This design was run with a modified .lib file in place of the original IHP SG13G2 PDK's. Gate delays, capacitances and power were changed (see the excerpt below), so these are not the results of the original IHP SG13G2. The PDK's .lef, .gds and wire RC files are unchanged.

`config.mk`:
```
export PLATFORM = ihp-sg13g2
export DESIGN_NAME = fifo_wr_arbiter
export DESIGN_NICKNAME = d
export VERILOG_FILES = /design/src/rtl/fifo_wr_arbiter.sv
export SDC_FILE = /design/constraint.sdc
export NUM_CORES = 1
export LEC_CHECK = 0
export ABC_CLOCK_PERIOD_IN_PS = 1450
export BUFFER_PORTS_ARGS = -buffer_cell sg13g2_buf_2
export CAP_MARGIN = 40
export CORE_MARGIN = 22
export CORE_UTILIZATION = 41
export DETAILED_ROUTE_END_ITERATION = 10
export GPL_ROUTABILITY_DRIVEN = 0
export LIB_FILES = /design/modified/sg13g2_stdcell_typ_1p20V_25C.lib
export PLACE_DENSITY = 0.75
export SYNTH_ARGS = -nofsm -noshare
export SYNTH_HDL_FRONTEND = slang
export SYNTH_SLANG_ARGS = --single-unit
```
`constraint.sdc`:
```
create_clock -name wr_clk -period 1.45 [get_ports wr_clk]
set_input_delay 0.0725 -clock wr_clk [delete_from_list [all_inputs] [get_ports wr_clk]]
set_output_delay 0.0725 -clock wr_clk [all_outputs]
set_load 0.01 [all_outputs]
```
`src/rtl/fifo_wr_arbiter.sv`:
```
// rtl/fifo_wr_arbiter.sv - round-robin burst arbiter feeding one FIFO write port
// Owner keeps the port until last beat, BURST_MAX beats, or a stall timeout.
module fifo_wr_arbiter #(
  parameter int DATASIZE  = 8,
  parameter int NREQ      = 4,
  parameter int BURST_MAX = 4,
  parameter int TIMEOUT   = 8
) (
  input  logic                     wr_clk,
  input  logic                     wrst_n,
  input  logic [NREQ-1:0]          req_valid,
  input  logic [NREQ*DATASIZE-1:0] req_data,
  input  logic [NREQ-1:0]          req_last,
  output logic [NREQ-1:0]          req_ready,
  input  logic                     wr_full,
  output logic                     wr_en,
  output logic [DATASIZE-1:0]      wdata,
  output logic [NREQ-1:0]          grant,
  output logic                     abort_err
);

  localparam int IW = (NREQ > 2) ? $clog2(NREQ) : 1;
  localparam int BW = 5;
  localparam int SW = 8;

  typedef enum logic {IDLE, BURST} state_e;

  state_e            state_q, state_d;
  logic [NREQ-1:0]   grant_q, grant_d;
  logic [IW-1:0]     own_q, own_d;
  logic [IW-1:0]     last_q, last_d;
  logic [BW-1:0]     beat_q, beat_d;
  logic [SW-1:0]     stall_q, stall_d;
  logic              abort_q, abort_d;

  logic [IW-1:0]     pick_idx;
  logic              pick_found;
  logic [IW:0]       cand;
  logic [DATASIZE-1:0] data_arr [NREQ];
  logic              in_burst;
  logic              own_valid;
  logic              own_last;

  always_comb begin
    for (int i = 0; i < NREQ; i++) begin
      data_arr[i] = req_data[i*DATASIZE +: DATASIZE];
    end
  end

  assign in_burst  = (state_q == BURST);
  assign own_valid = req_valid[own_q];
  assign own_last  = req_last[own_q];

  // Outputs are combinational off the state so an async reset drops them at once
  assign wr_en     = in_burst && own_valid && !wr_full;
  assign req_ready = (in_burst && !wr_full) ? grant_q : '0;
  assign wdata     = in_burst ? data_arr[own_q] : '0;
  assign grant     = grant_q;
  assign abort_err = abort_q;

  // Search starts just after the previous owner, wrapping back to it last
  always_comb begin
    pick_found = 1'b0;
    pick_idx   = '0;
    cand       = '0;
    for (int i = 1; i <= NREQ; i++) begin
      cand = {1'b0, last_q} + (IW+1)'(i);
      if (cand >= (IW+1)'(NREQ)) cand = cand - (IW+1)'(NREQ);
      if (!pick_found && req_valid[cand[IW-1:0]]) begin
        pick_found = 1'b1;
        pick_idx   = cand[IW-1:0];
      end
    end
  end

  always_comb begin
    state_d = state_q;
    grant_d = grant_q;
    own_d   = own_q;
    last_d  = last_q;
    beat_d  = beat_q;
    stall_d = stall_q;
    abort_d = 1'b0;
    case (state_q)
      IDLE: begin
        if (pick_found) begin
          state_d = BURST;
          grant_d = {{(NREQ-1){1'b0}}, 1'b1} << pick_idx;
          own_d   = pick_idx;
          beat_d  = '0;
          stall_d = '0;
        end
      end
      BURST: begin
        if (wr_en) begin
          stall_d = '0;
          beat_d  = beat_q + 1'b1;
          if (own_last || beat_q == BW'(BURST_MAX-1)) begin
            state_d = IDLE;
            grant_d = '0;
            last_d  = own_q;
            beat_d  = '0;
          end
        end else if (!wr_full && !own_valid) begin
          if (stall_q == SW'(TIMEOUT-1)) begin
            state_d = IDLE;
            grant_d = '0;
            last_d  = own_q;
            beat_d  = '0;
            stall_d = '0;
            abort_d = 1'b1;
          end else begin
            stall_d = stall_q + 1'b1;
          end
        end
      end
      default: state_d = IDLE;
    endcase
  end

  always_ff @(posedge wr_clk or negedge wrst_n) begin
    if (!wrst_n) begin
      state_q <= IDLE;
      grant_q <= '0;
      own_q   <= '0;
      last_q  <= IW'(NREQ-1);
      beat_q  <= '0;
      stall_q <= '0;
      abort_q <= 1'b0;
    end else begin
      state_q <= state_d;
      grant_q <= grant_d;
      own_q   <= own_d;
      last_q  <= last_d;
      beat_q  <= beat_d;
      stall_q <= stall_d;
      abort_q <= abort_d;
    end
  end

endmodule
```
`ihp-sg13g2_excerpts/config.mk`:
```
# Excerpt of ihp-sg13g2/config.mk
# A value set with ?= is a default, which the design's own settings replace.
export DONT_USE_CELLS += \
sg13g2_lgcp_1 \
sg13g2_sighold \
sg13g2_slgcp_1 \
sg13g2_dfrbp_2
export CORE_MARGIN ?= 17.5
export PLACE_DENSITY ?= 0.65
export MIN_ROUTING_LAYER    ?= Metal2
export MAX_ROUTING_LAYER    ?= Metal5
```
`ihp-sg13g2_excerpts/tech.lef`:
```
# Excerpt of ihp-sg13g2/lef/sg13g2_tech.lef
LAYER Metal2
  TYPE ROUTING ;
  DIRECTION VERTICAL ;
  PITCH 0.48 ;
  WIDTH 0.20 ;
END Metal2
LAYER Metal3
  TYPE ROUTING ;
  DIRECTION HORIZONTAL ;
  PITCH 0.42 ;
  WIDTH 0.20 ;
END Metal3
LAYER Metal4
  TYPE ROUTING ;
  DIRECTION VERTICAL ;
  PITCH 0.48 ;
  WIDTH 0.20 ;
END Metal4
LAYER Metal5
  TYPE ROUTING ;
  DIRECTION HORIZONTAL ;
  PITCH 0.42 ;
  WIDTH 0.20 ;
END Metal5
# Excerpt of ihp-sg13g2/lef/sg13g2_stdcell.lef
SITE CoreSite
  CLASS CORE ;
  SIZE 0.48 BY 3.78 ;
END CoreSite
```
`ihp-sg13g2_excerpts/setRC.tcl`:
```
# Excerpt of ihp-sg13g2/setRC.tcl
# Resistance in kohm and capacitance in pF, per um of wire. Final timing uses extracted values instead.
set_layer_rc -layer Metal2 -resistance 2.53519E-03 -capacitance 1.69121E-04
set_layer_rc -layer Metal3 -resistance 1.54329E-03 -capacitance 1.82832E-04
set_layer_rc -layer Metal4 -resistance 6.31424E-04 -capacitance 1.66454E-04
set_layer_rc -layer Metal5 -resistance 6.84051E-04 -capacitance 8.57431E-05
set_wire_rc -signal -resistance 2.07259E-03 -capacitance 1.73072E-04
set_wire_rc -clock -resistance 2.48603E-03 -capacitance 1.44812E-04
```
`ihp-sg13g2_excerpts/modified/cells.lib`:
```
/* Modified .lib (not the original IHP SG13G2 values) */
/* Excerpt of the modified library that the flow read. Cells: for some kinds of gate, the type with
   the most total area after synthesis of the first run. Some cells of the worst setup path after
   synthesis of the first run are included. Delay tables are given for some arcs of that path, cut
   to the rows and columns near its slews and loads. Where several tables fit an arc's edges, the
   slowest sets its delay; tables that set no delay on this path are left out. The other tables are
   samples, cut to their first index points. Everything else is left out. */
/* /design/modified/sg13g2_stdcell_typ_1p20V_25C.lib (modified) */
library (sg13g2_stdcell_typ_1p20V_25C) {
  delay_model : table_lookup;
  capacitive_load_unit (1,pf);
  leakage_power_unit : "1pW";
  time_unit : "1ns";
  voltage_unit : "1V";
  nom_voltage : 1.2;
  power_lut_template (POWER_7x7ds1) {
    variable_1 : input_transition_time;
    variable_2 : total_output_net_capacitance;
  }
  lu_table_template (TIMING_DELAY_7x7ds1) {
    variable_1 : input_net_transition;
    variable_2 : total_output_net_capacitance;
  }
  power_lut_template (passive_POWER_7x1ds1) {
    variable_1 : input_transition_time;
  }
  cell (sg13g2_a21oi_1) {
    area : 9.072;
    cell_leakage_power : 144.241;
    pin (Y) {
      direction : "output";
      function : "!((A1*A2)+B1)";
      max_capacitance : 0.3;
    }
    pin (A1) {
      direction : "input";
      capacitance : 0.00289336;
    }
    pin (A2) {
      direction : "input";
      capacitance : 0.00292751;
    }
    pin (B1) {
      direction : "input";
      capacitance : 0.00276316;
    }
  }
  cell (sg13g2_a221oi_1) {
    area : 14.5152;
    pin (Y) {
      direction : "output";
      function : "!((A1*A2)+(B1*B2)+C1)";
      max_capacitance : 0.3;
      timing () {
        related_pin : "C1";
        timing_sense : negative_unate;
        timing_type : combinational;
        when : "(!A1 * !A2 * B1 * !B2)";
        cell_rise (TIMING_DELAY_7x7ds1) {
          index_1 ("0.0186, 0.0966");
          index_2 ("0.001, 0.0234");
          values ( \
            "0.0535352, 0.200539", \
            "0.0785254, 0.228958" \
          );
        }
      }
    }
    pin (A1) {
      direction : "input";
      capacitance : 0.00284789;
    }
    pin (A2) {
      direction : "input";
      capacitance : 0.00288237;
    }
    pin (B1) {
      direction : "input";
      capacitance : 0.00280755;
    }
    pin (B2) {
      direction : "input";
      capacitance : 0.00289977;
    }
    pin (C1) {
      direction : "input";
      capacitance : 0.00274166;
    }
  }
  cell (sg13g2_and2_1) {
    area : 9.072;
    cell_leakage_power : 127.977;
    pin (X) {
      direction : "output";
      function : "(A*B)";
      max_capacitance : 0.3;
      timing () {
        related_pin : "A";
        timing_sense : positive_unate;
        timing_type : combinational;
        cell_rise (TIMING_DELAY_7x7ds1) {
          index_1 ("0.0186, 0.0966, 0.174");
          index_2 ("0.001, 0.0234");
          values ( \
            "0.0457453, 0.0932066", \
            "0.0679562, 0.116089", \
            "0.0825316, 0.131235" \
          );
        }
      }
    }
    pin (A) {
      direction : "input";
      capacitance : 0.0029748;
    }
    pin (B) {
      direction : "input";
      capacitance : 0.00296726;
    }
  }
  cell (sg13g2_buf_2) {
    area : 9.072;
    cell_leakage_power : 156.129;
    pin (X) {
      direction : "output";
      function : "A";
      max_capacitance : 0.6;
      timing () {
        related_pin : "A";
        timing_sense : positive_unate;
        timing_type : combinational;
        cell_rise (TIMING_DELAY_7x7ds1) {
          index_1 ("0.0186, 0.0966, 0.174");
          index_2 ("0.001, 0.0468, 0.078, 0.1296");
          values ( \
            "0.033641, 0.0757212, 0.10198, 0.145151", \
            "0.056105, 0.0988338, 0.125064, 0.168205", \
            "0.0706398, 0.114257, 0.140528, 0.183722" \
          );
        }
      }
    }
    pin (A) {
      direction : "input";
      capacitance : 0.00267165;
    }
  }
  cell (sg13g2_dfrbpq_1) {
    area : 48.9888;
    cell_leakage_power : 495.201;
    pin (Q) {
      direction : "output";
      function : "IQ";
      max_capacitance : 0.3;
      timing () {
        related_pin : "CLK";
        timing_sense : non_unate;
        timing_type : rising_edge;
        cell_rise (TIMING_DELAY_7x7ds1) {
          index_1 ("0.0186, 0.0966");
          index_2 ("0.001, 0.0234");
          values ( \
            "0.10004, 0.141796", \
            "0.124085, 0.166209" \
          );
        }
      }
    }
    pin (CLK) {
      direction : "input";
      capacitance : 0.00290816;
      internal_power () {
        rise_power (passive_POWER_7x1ds1) {
          index_1 ("0.0186, 0.0966");
          values ( \
            "0.0079537, 0.00767556" \
          );
        }
      }
    }
    pin (D) {
      direction : "input";
      capacitance : 0.0014906;
    }
    pin (RESET_B) {
      direction : "input";
      capacitance : 0.00534099;
    }
    ff (IQ,IQN) {
      clear : "RESET_B'";
      clocked_on : "CLK";
      next_state : "D";
    }
  }
  cell (sg13g2_inv_1) {
    area : 5.4432;
    cell_leakage_power : 73.7137;
    pin (Y) {
      direction : "output";
      function : "!(A)";
      max_capacitance : 0.3;
      timing () {
        related_pin : "A";
        timing_sense : negative_unate;
        timing_type : combinational;
        cell_rise (TIMING_DELAY_7x7ds1) {
          index_1 ("0.0186, 0.0966, 0.174");
          index_2 ("0.001, 0.0234");
          values ( \
            "0.0121332, 0.0500892", \
            "0.0235017, 0.0751536", \
            "0.029181, 0.0950077" \
          );
        }
      }
    }
    pin (A) {
      direction : "input";
      capacitance : 0.0030395;
    }
  }
  cell (sg13g2_mux2_1) {
    area : 18.144;
    pin (X) {
      direction : "output";
      function : "(!S*A0)+(S*A1)";
      max_capacitance : 0.3;
      timing () {
        related_pin : "S";
        timing_sense : negative_unate;
        timing_type : combinational;
        when : "(A0 * !A1)";
        cell_fall (TIMING_DELAY_7x7ds1) {
          index_1 ("0.0186, 0.0966");
          index_2 ("0.001, 0.0234");
          values ( \
            "0.115044, 0.169888", \
            "0.142753, 0.197538" \
          );
        }
      }
    }
    pin (A0) {
      direction : "input";
      capacitance : 0.00264152;
    }
    pin (A1) {
      direction : "input";
      capacitance : 0.00274038;
    }
    pin (S) {
      direction : "input";
      capacitance : 0.00479779;
    }
  }
  cell (sg13g2_mux4_1) {
    area : 38.1024;
    cell_leakage_power : 623.067;
    pin (X) {
      direction : "output";
      function : "(A0*(!S0*!S1))+(A1*(S0*!S1))+(A2*(!S0*S1))+(A3*(S0*S1))";
      max_capacitance : 0.3;
      timing () {
        related_pin : "S0";
        timing_sense : negative_unate;
        timing_type : combinational;
        when : "(A2 * !A3 * S1)";
        cell_fall (TIMING_DELAY_7x7ds1) {
          index_1 ("0.0186, 0.0966, 0.174");
          index_2 ("0.001, 0.0234");
          values ( \
            "0.161713, 0.228897", \
            "0.194575, 0.261642", \
            "0.215539, 0.282532" \
          );
        }
      }
      internal_power () {
        related_pin : "S1";
        rise_power (POWER_7x7ds1) {
          index_1 ("0.0186, 0.0966");
          index_2 ("0.001, 0.0234, 0.039");
          values ( \
            "0.00431315, 0.00448669, 0.00451319", \
            "0.00448332, 0.00469352, 0.00470732" \
          );
        }
      }
    }
    pin (A0) {
      direction : "input";
      capacitance : 0.00264328;
    }
    pin (A1) {
      direction : "input";
      capacitance : 0.00262175;
    }
    pin (A2) {
      direction : "input";
      capacitance : 0.002642;
    }
    pin (A3) {
      direction : "input";
      capacitance : 0.00270067;
    }
    pin (S0) {
      direction : "input";
      capacitance : 0.00783634;
    }
    pin (S1) {
      direction : "input";
      capacitance : 0.00476715;
    }
  }
  cell (sg13g2_nand2_1) {
    area : 7.2576;
    cell_leakage_power : 75.5584;
    pin (Y) {
      direction : "output";
      function : "!(A*B)";
      max_capacitance : 0.3;
    }
    pin (A) {
      direction : "input";
      capacitance : 0.00380943;
    }
    pin (B) {
      direction : "input";
      capacitance : 0.00393112;
    }
  }
  cell (sg13g2_nand2b_2) {
    area : 14.5152;
    pin (Y) {
      direction : "output";
      function : "!(!A_N*B)";
      max_capacitance : 0.6;
      timing () {
        related_pin : "A_N";
        timing_sense : positive_unate;
        timing_type : combinational;
        cell_rise (TIMING_DELAY_7x7ds1) {
          index_1 ("0.0186, 0.0966, 0.174");
          index_2 ("0.001, 0.0468");
          values ( \
            "0.0407402, 0.081738", \
            "0.0643884, 0.105763", \
            "0.0803652, 0.122419" \
          );
        }
      }
    }
    pin (A_N) {
      direction : "input";
      capacitance : 0.00290358;
    }
    pin (B) {
      direction : "input";
      capacitance : 0.00741267;
    }
  }
  cell (sg13g2_nor2_1) {
    area : 7.2576;
    cell_leakage_power : 133.507;
    pin (Y) {
      direction : "output";
      function : "!(A+B)";
      max_capacitance : 0.3;
      timing () {
        related_pin : "A";
        timing_sense : negative_unate;
        timing_type : combinational;
        cell_rise (TIMING_DELAY_7x7ds1) {
          index_1 ("0.0186, 0.0966");
          index_2 ("0.001, 0.0234");
          values ( \
            "0.0360752, 0.148709", \
            "0.0564251, 0.175474" \
          );
        }
      }
    }
    pin (A) {
      direction : "input";
      capacitance : 0.0035576;
    }
    pin (B) {
      direction : "input";
      capacitance : 0.0034153;
    }
  }
  cell (sg13g2_o21ai_1) {
    area : 9.072;
    cell_leakage_power : 146.902;
    pin (Y) {
      direction : "output";
      function : "!((A1+A2)*B1)";
      max_capacitance : 0.3;
      timing () {
        related_pin : "A1";
        timing_sense : negative_unate;
        timing_type : combinational;
        cell_rise (TIMING_DELAY_7x7ds1) {
          index_1 ("0.0186, 0.0966");
          index_2 ("0.001, 0.0234");
          values ( \
            "0.0394365, 0.13194", \
            "0.0562555, 0.151059" \
          );
        }
      }
      internal_power () {
        related_pin : "B1";
        rise_power (POWER_7x7ds1) {
          index_1 ("0.0186, 0.0966, 0.174");
          index_2 ("0.001, 0.0234");
          values ( \
            "0.00189875, 0.00247455", \
            "0.0017268, 0.00220992", \
            "0.00189305, 0.00204774" \
          );
        }
      }
    }
    pin (A1) {
      direction : "input";
      capacitance : 0.00313554;
    }
    pin (A2) {
      direction : "input";
      capacitance : 0.00310676;
    }
    pin (B1) {
      direction : "input";
      capacitance : 0.00298496;
    }
  }
  cell (sg13g2_or2_1) {
    area : 9.072;
    cell_leakage_power : 152.81;
    pin (X) {
      direction : "output";
      function : "(A+B)";
      max_capacitance : 0.3;
      timing () {
        related_pin : "A";
        timing_sense : positive_unate;
        timing_type : combinational;
        cell_rise (TIMING_DELAY_7x7ds1) {
          index_1 ("0.0186, 0.0966, 0.174");
          index_2 ("0.001, 0.0234, 0.039");
          values ( \
            "0.042275, 0.0917557, 0.124331", \
            "0.0701478, 0.120021, 0.152636", \
            "0.0881227, 0.138648, 0.171232" \
          );
        }
      }
    }
    pin (A) {
      direction : "input";
      capacitance : 0.002765;
    }
    pin (B) {
      direction : "input";
      capacitance : 0.00257277;
    }
  }
  cell (sg13g2_xnor2_1) {
    area : 14.5152;
    cell_leakage_power : 161.657;
    pin (Y) {
      direction : "output";
      function : "!(A^B)";
      max_capacitance : 0.3;
      timing () {
        related_pin : "A";
        timing_sense : non_unate;
        timing_type : combinational;
        cell_rise (TIMING_DELAY_7x7ds1) {
          index_1 ("0.0186, 0.0966, 0.174");
          index_2 ("0.001, 0.0234");
          values ( \
            "0.0353575, 0.12117", \
            "0.0532596, 0.142079", \
            "0.0643807, 0.160139" \
          );
        }
      }
    }
    pin (A) {
      direction : "input";
      capacitance : 0.00528448;
    }
    pin (B) {
      direction : "input";
      capacitance : 0.00478301;
    }
  }
}
```
Results with the modified .lib:
### Word level (Yosys, flattened, before mapping)

Index checks and enable logic that the tools add are counted.

| word-level totals | value |
|---|---|
| logic and storage cells | 117 |
| register bits | 23 |

| cells by class | value |
|---|---|
| shifts and indexed selects | 1 |
| add/subtract/negate cells | 10 |
| equal/unequal tests | 7 |
| bitwise gates (word level) | 2 |
| magnitude comparators | 10 |
| reduce and logical (&&, ||, !) cells | 20 |
| muxes and demuxes | 60 |

Operators with widths:

| kind | count |
|---|---|
| 8-bit 2-to-1 mux | 7 |
| 5-bit 2-to-1 mux | 5 |
| 2-bit 2-to-1 mux | 12 |
| 4-bit 2-to-1 mux | 6 |
| 1-bit 2-to-1 mux | 19 |
| 8-bit binary-select mux with 2-bit select | 1 |
| 8-bit case mux with 2 select lines | 1 |
| 3-bit greater-or-equal comparator (second input constant) | 5 |
| 2-bit by 3-bit less-than comparator with 1-bit output (second input constant) | 5 |
| 1-bit binary-select mux with 2-bit select | 6 |
| 5-bit case mux with 2 select lines | 1 |
| 3-bit by 2-bit != test with 1-bit output (second input constant) | 3 |
| 8-bit by 1-bit adder with 8-bit output (second input constant) | 1 |
| 8-bit by 3-bit equality test with 1-bit output (second input constant) | 1 |
| 4-bit case mux with 2 select lines | 1 |
| 4-bit AND reduction | 2 |
| 2-bit by 1-bit subtractor with 2-bit output (second input constant) | 4 |
| 1-bit logical AND | 7 |
| 2-bit by 2-bit adder with 3-bit output (second input constant) | 2 |
| 5-bit by 1-bit adder with 5-bit output (second input constant) | 1 |
| 5-bit by 2-bit equality test with 1-bit output (second input constant) | 1 |
| 1-bit zero test | 5 |
| 2-bit AND reduction | 2 |
| 2-bit nonzero test | 2 |
| 10 further kinds | 10 |

### Depth between registers and ports, before layout

Gate-level depths: netlist of the first run.

| depth | value |
|---|---|
| depth after elaboration | 18 |
| mapped depth | 7 |

### Worst setup path before layout of the first run

OpenSTA, ideal clock, no wires.

| path | value |
|---|---|
| kind | flip-flop to flip-flop |
| from | register own_q[0] |
| to | register last_q[1] |
| arrival | 0.805 ns |
| cell stages (with the launch flop) | 8 |
| library setup time | 0.077 ns |
| required time | 1.373 ns |
| setup slack | 0.569 ns |
| cell sequence | dfrbpq_1 -> buf_2 -> buf_2 -> mux4_1 -> a221oi_1 -> buf_2 -> nand2b_2 -> mux2_1 |

| on the way | value |
|---|---|
| longest elaborated chain between the ends | 6 |
| elaborated cells on any way between the ends | 14 |

Ends and longest elaborated chain:

| element | RTL line | RTL |
|---|---|---|
| start: declaration | 30 | `logic [IW-1:0] own_q, own_d;` |
| start signal: assignment | 133 | `own_q <= own_d;` |
| 1-bit binary-select mux with 2-bit select | 51 | `assign own_valid = req_valid[own_q];` |
| 1-bit 2-to-1 mux (implied by the code) | 51 |  |
| 1-bit logical AND / 1-bit zero test (equally long branches) | 55, 104 |  |
| 1-bit logical AND, on equally long branches | 55, 104 |  |
| 2-bit by 1-bit != test with 1-bit output (no line) / 2-bit nonzero test (equally long branches) | n/a |  |
| 4-bit AND reduction (no line) | n/a |  |
| end signal: assignment | 126 | `last_q <= IW'(NREQ-1);` |
| end signal: assignment | 134 | `last_q <= last_d;` |
| end: declaration | 31 | `logic [IW-1:0] last_q, last_d;` |

Parallel ways exist; a longest one is shown, timed or not. The select of a mux whose other input is x is not followed.
A chain may end at the register's enable or synchronous reset.

### Worst setup path after layout of the first run

| path | value |
|---|---|
| from | register state_q, in the netlist in_burst |
| to | register grant_q[0], in the netlist grant[0] |

| on the way | value |
|---|---|
| longest elaborated chain between the ends | 4 |
| elaborated cells on any way between the ends | 10 |

Ends and longest elaborated chain:

| element | RTL line | RTL |
|---|---|---|
| start: declaration | 28 | `state_e state_q, state_d;` |
| start signal: assignment | 131 | `state_q <= state_d;` |
| 1-bit logical AND (2 in series) | 55 | `assign wr_en = in_burst && own_valid && !wr_full;` |
| 3-bit by 2-bit != test with 1-bit output (no line) / 4-bit 2-to-1 mux (equally long branches) | n/a |  |
| 4-bit AND reduction (no line) / 4-bit case mux with 2 select lines (equally long branches) | n/a |  |
| end signal: assignment | 132 | `grant_q <= grant_d;` |
| end: declaration | 29 | `logic [NREQ-1:0] grant_q, grant_d;` |

Parallel ways exist; a longest one is shown, timed or not.

### Use of the excerpt's cells after synthesis of the first run

Instances and area:

| cell type | count | area (um^2) |
|---|---|---|
| dfrbpq_1 | 23 | 1126.7 |
| mux4_1 | 10 | 381.0 |
| o21ai_1 | 17 | 154.2 |
| and2_1 | 16 | 145.2 |
| mux2_1 | 6 | 108.9 |
| a21oi_1 | 11 | 99.8 |
| inv_1 | 16 | 87.1 |
| nand2_1 | 12 | 87.1 |
| a221oi_1 | 4 | 58.1 |
| nor2_1 | 8 | 58.1 |
| buf_2 | 4 | 36.3 |
| or2_1 | 4 | 36.3 |
| nand2b_2 | 1 | 14.5 |
| xnor2_1 | 1 | 14.5 |
| other types (19) | 40 | 453.6 |
| all cells | 173 | 2861.3 |

### Slew, load and delay along the worst setup path after synthesis of the first run

OpenSTA, ideal clock, no wires.

| launch | value |
|---|---|
| kind | flip-flop to flip-flop |
| launch clock arrival | 0.0000 ns |

Arc by arc:

| cell type | timing arc | edges | input slew (ns) | load (pF) | cell delay (ns) |
|---|---|---|---|---|---|
| dfrbpq_1 | CLK to Q | rise to rise | 0.0000 | 0.0027 | 0.0975 |
| buf_2 | A to X | rise to rise | 0.0152 | 0.0217 | 0.0517 |
| buf_2 | A to X | rise to rise | 0.0331 | 0.0872 | 0.1139 |
| mux4_1 | S0 to X | rise to fall | 0.1114 | 0.0080 | 0.2194 |
| a221oi_1 | C1 to Y | fall to rise | 0.0448 | 0.0027 | 0.0733 |
| buf_2 | A to X | rise to rise | 0.0930 | 0.0242 | 0.0767 |
| nand2b_2 | A_N to Y | rise to rise | 0.0372 | 0.0097 | 0.0542 |
| mux2_1 | S to X | rise to fall | 0.0232 | 0.0015 | 0.1179 |

| end of the path | value |
|---|---|
| arrival | 0.8046 ns |
| required time | 1.3733 ns |
| setup slack | 0.5687 ns |

Results with the modified .lib:
==> results.json, run 1 <==
{
  "grt_pass1_wl_um": 9676,
  "path_cells": "nor2b_2, nand3_1, a221oi_1, buf_1, nor2_2, mux2_1",
  "cap_violations": 0,
  "setup-tns-final_ns": 0,
  "num_vias": 1455,
  "multi_input_area_mm2": 0.001566,
  "critPathMaxFanout": 7,
  "synth_top_area_frac": 0.3938,
  "tap_cells": 0,
  "num_antenna_cells": 0,
  "synth_seq_cells": 23,
  "worstSetupPathType": "flop to flop",
  "r2r-end": "grant[0]",
  "synth_flop_cell": "dfrbpq_1",
  "worst_pin_slew_ns": 0.2152,
  "wl_um": 6319,
  "die-height_um": 127.5,
  "antenna_found_initial": 0,
  "htreeDepth": 2,
  "synthToLayoutAreaGrowth_pct": 21.18,
  "status": "completed",
  "grt_overflow": 0,
  "grt_max_degree": 9,
  "netlist_area_mm2": 0.002861,
  "end_kind": "flop",
  "avgSynthCellArea_um2": 16.54,
  "grt_pass1_vias": 1512,
  "clock_latency_ns": 0.11,
  "die-area_mm2": 0.01627,
  "syn-instance-count": 173,
  "cts_setup_buffers": 0,
  "register_area_mm2": 0.001127,
  "fin_crit_sh": 0.6475,
  "drc_errors": 0,
  "cp.arrival_ns": 0.97,
  "fillers": 377,
  "root_buffer": "buf_4",
  "drt_iter0_markers": 64,
  "power.leakage_nw": 282.2,
  "cts_made_buffers": 5,
  "ant_nets": 0,
  "start_util": 0.4341,
  "synth.distinct_cells": 33,
  "die_w_um": 127.5,
  "syn-num-nets": 216,
  "ys.warnings.count": 1,
  "yosysSeqAreaShare": 0.3938,
  "min_period_ns": 0.9389,
  "layout_setup_ws_ns": 0.5111,
  "max_freq_mhz": 1065,
  "wl_per_cell_um": 26.33,
  "ctsHoldBuffers": 0,
  "slew_headroom": 0.9142,
  "yosysTopAreaCell": "dfrbpq_1",
  "irDropWorstVdd_v": 0.004443,
  "crit_family": "simple AND/OR/NAND/NOR gates",
  "hold_viol_final": 0,
  "dp_slack_ns": 0.5243,
  "finalNetCount": 284,
  "slowest_stage": "a221oi_1",
  "cts.clk_slew.worst_paths_ns": 0.03,
  "hold_class": "input port to asynchronous set/reset pin",
  "drive_gt1_frac": 0.2917,
  "core_area_mm2": 0.006592,
  "pin_count": 61,
  "drv_fanout": 0,
  "reg2reg_depth": 6,
  "grtUsageTotal": 0.05521,
  "cts-resized-gates": 0,
  "portBuffers": 60,
  "cts.sinks": 23,
  "rrSetupSlack_ns": 0.51,
  "worst_hold_slack_ns": 0.06997,
  "viasPerCell": 6.063,
  "cts_tree": "done",
  "power_density_mw_per_mm2": 662.4,
  "slowest_delay_ns": 0.19,
  "start_kind": "flop",
  "hpwl_um": 5267,
  "maxSlewViolCount": 0,
  "synth.area.top_cells": "dfrbpq_1 (39%), mux4_1 (13%), o21ai_1 (5.4%), and2_1 (5.1%), mux2_1 (3.8%)",
  "cts_buffer_depth": 2,
  "rows": 21,
  "critPathBufInv": 1,
  "dr.pass1.iters": 4,
  "required_ns": 1.48,
  "setup_violations": 0,
  "rsz0062_at_grt": "no",
  "timing.rr.start": "in_burst",
  "clock-skew-final_ns": 0.002818
}
synthesized netlist by cell type (all sizes together), types with 3 or more instances:
| cell | number |
|---|---|
| and2 | 16 |
| a221oi | 4 |
| a21o | 4 |
| dfrbpq | 23 |
| mux4 | 10 |
| nor4 | 3 |
| mux2 | 6 |
| nand2 | 12 |
| a21oi | 12 |
| nand3b | 3 |
| o21ai | 17 |
| buf | 8 |
| nor2 | 9 |
| nor3 | 5 |
| nand3 | 8 |
| inv | 16 |
| nor2b | 3 |
| or2 | 4 |
how the worst max path moves through the flow:
stage          startpoint  depth (start not counted)        end
6_report         in_burst                          6   grant[0]
5_1_grt          in_burst                          6   grant[0]
4_1_cts          in_burst                          6   grant[0]
3_5_place_dp     in_burst                          6   grant[0]
3_3_place_gp     in_burst                          6   grant[0]
2_1_floorplan    own_q[0]                          7  last_q[1]
kinds of logic after synthesis:
| logic type | Yosys count | share of synthesized area |
|---|---|---|
| xor gates and xnor gates | 2 | 0.01015 |
| DFF | 23 | 0.3938 |
| and+or+nand+nor | 70 | 0.2302 |
| muxes | 16 | 0.1712 |
| buffers and inverters | 24 | 0.05897 |
| AOI/OAI and AO/OA | 38 | 0.1357 |
where the power goes:
group,internal [W],total (W),switching (W)
clock network,0.000126,0.000258,0.000132
logic,0.000522,0.00110,0.000579
registers,0.000808,0.000938,0.000130
total,0.00146,0.00230,0.000841
per-layer routing:
metal	GRT usage	routed length (um)
Metal2	0.1217	2910
Metal3	0.1012	3290
Metal4	0	118
Metal5	0	0
layout make-up:
type / instances / area share
Clock buffer: 5 / 0.02093
Clock inverter: 1 / 0.001570
Inverter: 16 / 0.02512
Multi-Input combinational cell: 126 / 0.4516
Sequential cell: 23 / 0.3250
Timing Repair Buffer: 69 / 0.1758
per-stage QoR:
step	instances	util	power, W	instance area, um^2
CTS	240	0.5260	0.002313	3467
finish	240	0.5260	0.002297	3467
floorplan	173	-	0.001711	2861
global route	240	0.5260	0.002457	3467
detailed placement	234	0.5142	0.002047	3389
global placement	234	0.5142	0.002027	3389
cell usage in the layout, fill, tap and decap left out, types with 2 or more instances in the layout:
cell type / count
buf_2: 60
dfrbpq_1: 23
inv_1: 17
o21ai_1: 17
and2_1: 16
nand2_1: 12
a21oi_1: 11
mux4_1: 10
buf_1: 9
nand3_1: 8
nor2_1: 8
mux2_1: 6
nor3_1: 5
buf_4: 5
a221oi_1: 4
or2_1: 4
a21o_1: 4
nand3b_1: 3
nand4_1: 2
nor2b_1: 2
nor4_1: 2
registers in the layout, indices dropped and copies added (netlist names):
signal	count
abort_err	1
beat_q	5
grant	4
in_burst	1
last_q	2
own_q	2
stall_q	8
No activity file was read; power rests on OpenSTA's default activity.
==> run 2: changes to the inputs <==
ABC_CLOCK_PERIOD_IN_PS = 900   (was 1450)
clock period = 0.9 ns   (was 1.45 ns; I/O delays follow)
Results with the modified .lib:
==> run 2 against run 1 <==
Effect of this change:
- power increased by 65%
- global-route usage about the same
- worst setup slack got worse by 0.42 ns
- combinational power increased by 67%
- design area increased by 1.9%
- utilization increased by 1.0 points
- clock power increased by 66%
- non-clock buffer count increased by 8
- register-to-register slack got worse by 0.42 ns
- die area unchanged
- flip-flop and latch count unchanged
- hold slack about the same
==> results.json, run 2 (synthesized netlist as in run 1, its figures left out) <==
{
  "status": "completed",
  "seqPwrFrac": 0.401,
  "reg2reg_depth": 6,
  "crit_start": "own_q[0]",
  "worstSetupPathType": "flop to flop",
  "switchingPower_w": 0.001390,
  "place_inst": 240,
  "finalNetCount": 292,
  "hpwl_um": 5278,
  "start_kind": "flop",
  "core_area_mm2": 0.006592,
  "final_cell_mix": "buf_2 (63), dfrbpq_1 (22), inv_1 (17), o21ai_1 (17), and2_1 (16)",
  "setup-tns-final_ns": 0,
  "antenna_found_initial": 0,
  "die-area_mm2": 0.01627,
  "multi_input_area_mm2": 0.001568,
  "cts_tree": "done",
  "grt_pass1_wl_um": 9576,
  "grtUsageTotal": 0.05509,
  "maxSlewViolCount": 0,
  "grt_pass1_vias": 1465,
  "max_freq_mhz": 1235,
  "setup_violations": 0,
  "r2r-end": "grant[0]",
  "register_area_mm2": 0.001129,
  "final_cell_area_mm2": 0.003534,
  "num_vias": 1460,
  "regMostFlops": "stall_q",
  "required_ns": 0.93,
  "grt_overflow": 0,
  "drc_errors": 0,
  "critPathMostFrequentCell": "mux2_1",
  "start_util": 0.4341,
  "synthToLayoutAreaGrowth_pct": 23.53,
  "wl_metal4_um": 114,
  "intPower_w": 0.002391,
  "rsz0062_at_grt": "no",
  "power_density_mw_per_mm2": 1070,
  "root_buffer": "buf_4",
  "grt_max_degree": 9,
  "cp.arrival_ns": 0.84,
  "p_clk_frac": 0.113,
  "viasPerCell": 5.887,
  "drt_iter0_markers": 58,
  "timing.rr.start": "own_q[0]",
  "crit_family": "simple AND/OR/NAND/NOR gates",
  "clock-skew-final_ns": 0.004067,
  "drive_gt1_frac": 0.3024,
  "tap_cells": 0,
  "worst_pin_slew_ns": 0.2190,
  "ctsHoldBuffers": 0,
  "htreeDepth": 2,
  "pin_count": 61,
  "portBuffers": 60,
  "rrSetupSlack_ns": 0.09,
  "slowest_delay_ns": 0.18,
  "rows": 21,
  "clock_latency_ns": 0.11,
  "die-height_um": 127.5,
  "dr.pass1.iters": 4,
  "cap_violations": 0,
  "end_kind": "flop",
  "total_power_w": 0.003780,
  "cts_buffer_depth": 2,
  "final_util": 0.5362,
  "power.leakage_nw": 276.8,
  "path_cells": "mux2_1, nand3_1, buf_1, and4_2, nor2_2, mux2_1",
  "num_antenna_cells": 0,
  "min_period_ns": 0.8094,
  "dr_wl_metal3_um": 3315,
  "hold_class": "input port to asynchronous set/reset pin",
  "p_comb_frac": 0.486,
  "wl_per_cell_um": 25.66,
  "placedInstanceArea_mm2": 0.003435,
  "wl_um": 6364,
  "hold_viol_final": 0,
  "cts.clk_slew.worst_paths_ns": 0.03,
  "cts.sinks": 23,
  "wl_metal2_um": 2927,
  "irDropWorstVdd_v": 0.008030,
  "switching_share": 0.3676,
  "final_common_cell": "buf_2",
  "slowest_stage": "and4_2",
  "critPathBufInv": 1,
  "slew_headroom": 0.9127,
  "critPathMaxFanout": 8,
  "largest_reg_flops": 8,
  "ant_nets": 0,
  "instances_no_fill": 248,
  "cts_made_buffers": 5,
  "drv_fanout": 0,
  "fillers": 368,
  "die_w_um": 127.5,
  "fin_crit_sh": 0.8993
}
[run 2: layer usage]
layer	vias up	GRT usage	share of wire
Metal1	802	-	-
Metal2	625	0.1202	0.46
Metal3	31	0.1019	0.52
Metal4	2	0	0.018
Metal5	-	0	0.00094
[run 2: power by group through the flow]
stage / clock network (W) / registers, W / logic (W)
6_report: 0.000427 / 0.00152 / 0.00184
4_1_cts: 0.000442 / 0.00151 / 0.00182
3_3_place_gp: 0 / 0.00151 / 0.00179
2_1_floorplan: 0 / 0.00146 / 0.00130
5_1_grt: 0.000489 / 0.00155 / 0.00200
3_5_place_dp: 0 / 0.00152 / 0.00181
[run 2: through the flow]
stage / setup WS, ns / hold slack [ns]
after floorplan: 0.01871 / 0.1071
after global placement: 0.08414 / 0.1779
after detailed placement: 0.04898 / 0.1784
after CTS: 0.02038 / 0.06696
after global routing: 0.03189 / 0.06077
final: 0.09059 / 0.06989
[run 2: repair_timing]
action	4_1_cts	5_1_grt
setup endpoints to repair	0	9
setup buffers	0	2
gates resized for setup	0	3
[run 2: how the worst max path moves through the flow]
stage,end,cells past startpoint
after global routing,grant[0],7
after detailed placement,grant[0],6
after floorplan,last_q[1],7
after CTS,wdata[0],4
after global placement,grant[0],6
final,grant[0],6
[run 2: final cells by class]
cell class	count	share of cell area
Multi-Input combinational cell	126	0.4435
Sequential cell	23	0.3193
Timing Repair Buffer	77	0.1905
Inverter	16	0.02464
Clock buffer	5	0.02053
Clock inverter	1	0.001540
==> run 3: changes to the inputs <==
ABC_AREA = 1   (was unset)
PLACE_DENSITY = 0.73   (was 0.75)
SETUP_SLACK_MARGIN = 0.15   (was unset)
Results with the modified .lib:
==> run 3 against run 2 <==
Effect of this change:
- worst setup slack better by 0.092 ns
- highest routed layer is now Metal4
- synthesized cell count is 64% higher
- critical endpoint is now own_q[0]
- non-clock buffer count is 13 higher
- sequential power hardly changed
- wire length is 16% higher
- count of clock-buffer cells in the layout stayed put
- via count is 32% higher
==> results.json, run 3 <==
{
  "status": "completed",
  "core_area_mm2": 0.007720,
  "hold_viol_final": 0,
  "viasPerCell": 5.167,
  "p_comb_frac": 0.610,
  "timing.rr.start": "last_q[0]",
  "intPower_w": 0.002720,
  "die-area_mm2": 0.01772,
  "portBuffers": 60,
  "grt_overflow": 0,
  "drc_errors": 0,
  "p_clk_frac": 0.088,
  "required_ns": 0.94,
  "worst_pin_slew_ns": 0.1643,
  "yosysSeqAreaShare": 0.3462,
  "finalNetCount": 416,
  "ys.warnings.count": 1,
  "tap_cells": 0,
  "pin_count": 61,
  "num_vias": 1922,
  "rrSetupSlack_ns": 0.18,
  "avgSynthCellArea_um2": 11.50,
  "max_freq_mhz": 1394,
  "layout_setup_ws_ns": 0.1827,
  "antenna_found_initial": 0,
  "switchingPower_w": 0.002245,
  "wl_per_cell_um": 19.81,
  "synth_top_area_frac": 0.3462,
  "rsz0062_at_grt": "yes",
  "root_buffer": "buf_4",
  "reg2reg_depth": 10,
  "wl_um": 7370,
  "start_kind": "flop",
  "post-synth-top-count-cell": "nand2_1",
  "ys_top_cells_by_count": "nand2_1 (69), inv_1 (53), o21ai_1 (38), nand2b_1 (32), dfrbpq_1 (23)",
  "grt_max_degree": 9,
  "end_kind": "flop",
  "wl_metal2_um": 3394,
  "power_density_mw_per_mm2": 1220,
  "cts.sinks": 23,
  "start_util": 0.4216,
  "synth_seq_cells": 23,
  "yosysTopAreaCell": "dfrbpq_1",
  "cts_tree": "done",
  "netlist_area_mm2": 0.003255,
  "cp-endpoint": "own_q[0]",
  "drv_fanout": 0,
  "cts_made_buffers": 5,
  "ant_nets": 0,
  "final_common_cell": "nand2_1",
  "grtUsageTotal": 0.05672,
  "r2r-end": "own_q[0]",
  "dr_wl_metal3_um": 3862,
  "cap_violations": 0,
  "power.leakage_nw": 319.6,
  "irDropWorstVdd_v": 0.009913,
  "hpwl_um": 5955,
  "switching_share": 0.4522,
  "largest_reg_flops": 8,
  "grt_pass1_wl_um": 11410,
  "dp_slack_ns": 0.09028,
  "cp.arrival_ns": 0.75,
  "syn-instance-count": 283,
  "seqPwrFrac": 0.302,
  "final_util": 0.5274,
  "wl_metal4_um": 112,
  "min_period_ns": 0.7173,
  "fin_crit_sh": 0.7970,
  "rows": 23,
  "dr.pass1.iters": 4,
  "die_w_um": 133.1,
  "regMostFlops": "stall_q",
  "grt_pass1_vias": 1937,
  "clock-skew-final_ns": 0.004874,
  "crit_start": "last_q[0]",
  "drive_gt1_frac": 0.2634,
  "clock_latency_ns": 0.11,
  "die-height_um": 133.1,
  "syn-num-nets": 326,
  "worstSetupPathType": "flop to flop",
  "cts_buffer_depth": 2,
  "setup-tns-final_ns": 0,
  "final_cell_mix": "nand2_1 (65), buf_2 (63), inv_1 (53)",
  "hold_class": "input port to asynchronous set/reset pin",
  "drt_iter0_markers": 61,
  "maxSlewViolCount": 0,
  "cts.clk_slew.worst_paths_ns": 0.03,
  "synthToLayoutAreaGrowth_pct": 25.08,
  "slew_headroom": 0.9345,
  "synth.distinct_cells": 25,
  "synth.area.top_cells": "dfrbpq_1 (35%), nand2_1 (15%), o21ai_1 (11%), nand2b_1 (8.9%), inv_1 (8.9%)",
  "num_antenna_cells": 0,
  "setup_violations": 0,
  "htreeDepth": 2,
  "synth_flop_cell": "dfrbpq_1",
  "critPathMaxFanout": 3,
  "total_power_w": 0.004965
}
==> run 3: cell types whose count changed after synthesis, sizes merged, moves of 5 or more <==
| cell | previous run | this run |
|---|---|---|
| o21ai | 17 | 38 |
| nand2 | 12 | 78 |
| nand3 | 8 | 20 |
| nand2b | 1 | 32 |
| and2 | 16 | 3 |
| mux2 | 6 | 0 |
| a21oi | 12 | 5 |
| inv | 16 | 58 |
| mux4 | 10 | 0 |
| nor3 | 5 | 0 |
==> run 3: worst min-delay path by stage <==
stage | startpoint | to | slack, ns
detailed placement | wrst_n | stall_q[5] | 0.17
global route | wrst_n | stall_q[5] | 0.05
floorplan | wrst_n | abort_err | 0.11
CTS | wrst_n | stall_q[5] | 0.06
finish | wrst_n | stall_q[5] | 0.06
global placement | wrst_n | stall_q[5] | 0.17
==> run 3: logic make-up after synthesis <==
group,share of synthesized area
compound gates,0.1254
xor+xnor,0.01338
buf+inv,0.1332
flops,0.3462
simple gates,0.3818
==> run 3: power by group through the flow <==
stage          Combinational, W  Sequential, W  Clock (W)
4_1_cts                 0.00285        0.00149   0.000447
6_report                0.00303        0.00150   0.000438
2_1_floorplan           0.00206        0.00145          0
3_3_place_gp            0.00265        0.00151          0
5_1_grt                 0.00337        0.00152   0.000484
3_5_place_dp            0.00270        0.00153          0
==> run 3: layer usage <==
| metal | global-route usage | share of wire | up-vias |
|---|---|---|---|
| Metal1 | - | - | 1066 |
| Metal2 | 0.1244 | 0.46 | 828 |
| Metal3 | 0.1040 | 0.52 | 28 |
| Metal4 | 0.0005283 | 0.015 | 0 |
| Metal5 | 0 | 0 | - |
==> run 3: worst max-delay path, cell delays in order, from the launching register on <==
cell      delay [ns]
dfrbpq_2        0.12
buf_1           0.07
xnor2_1         0.08
nand2b_1        0.06
nand2_1         0.03
inv_1           0.03
nand3_1         0.05
nand2b_1        0.04
nand3_1         0.08
buf_1           0.06
o21ai_1         0.02
==> run 3: final cells by class <==
cell class	instances	area (um^2)
clock buffers	5	72.58
clock inverters	1	5.443
fillers	466	3649
inverters	58	337.5
multi-input cells	195	1718
flip-flops and latches	23	1132
repair buffers	90	805.6
==> run 3: timing repair <==
action	CTS	global route
gates resized for setup	3	12
pin swaps	3	4
hold buffers	0	0
setup buffers	5	9
endpoints found under the setup margin	14	23
==> run 3: per-stage QoR <==
step	hold WS [ns]	area (um^2)	instances
6_report	0.05796	4072	372
5_1_grt	0.05449	4072	372
4_1_cts	0.05732	3961	363
3_5_place_dp	0.1736	3818	352
3_3_place_gp	0.1724	3818	352
2_1_floorplan	0.1071	3255	283
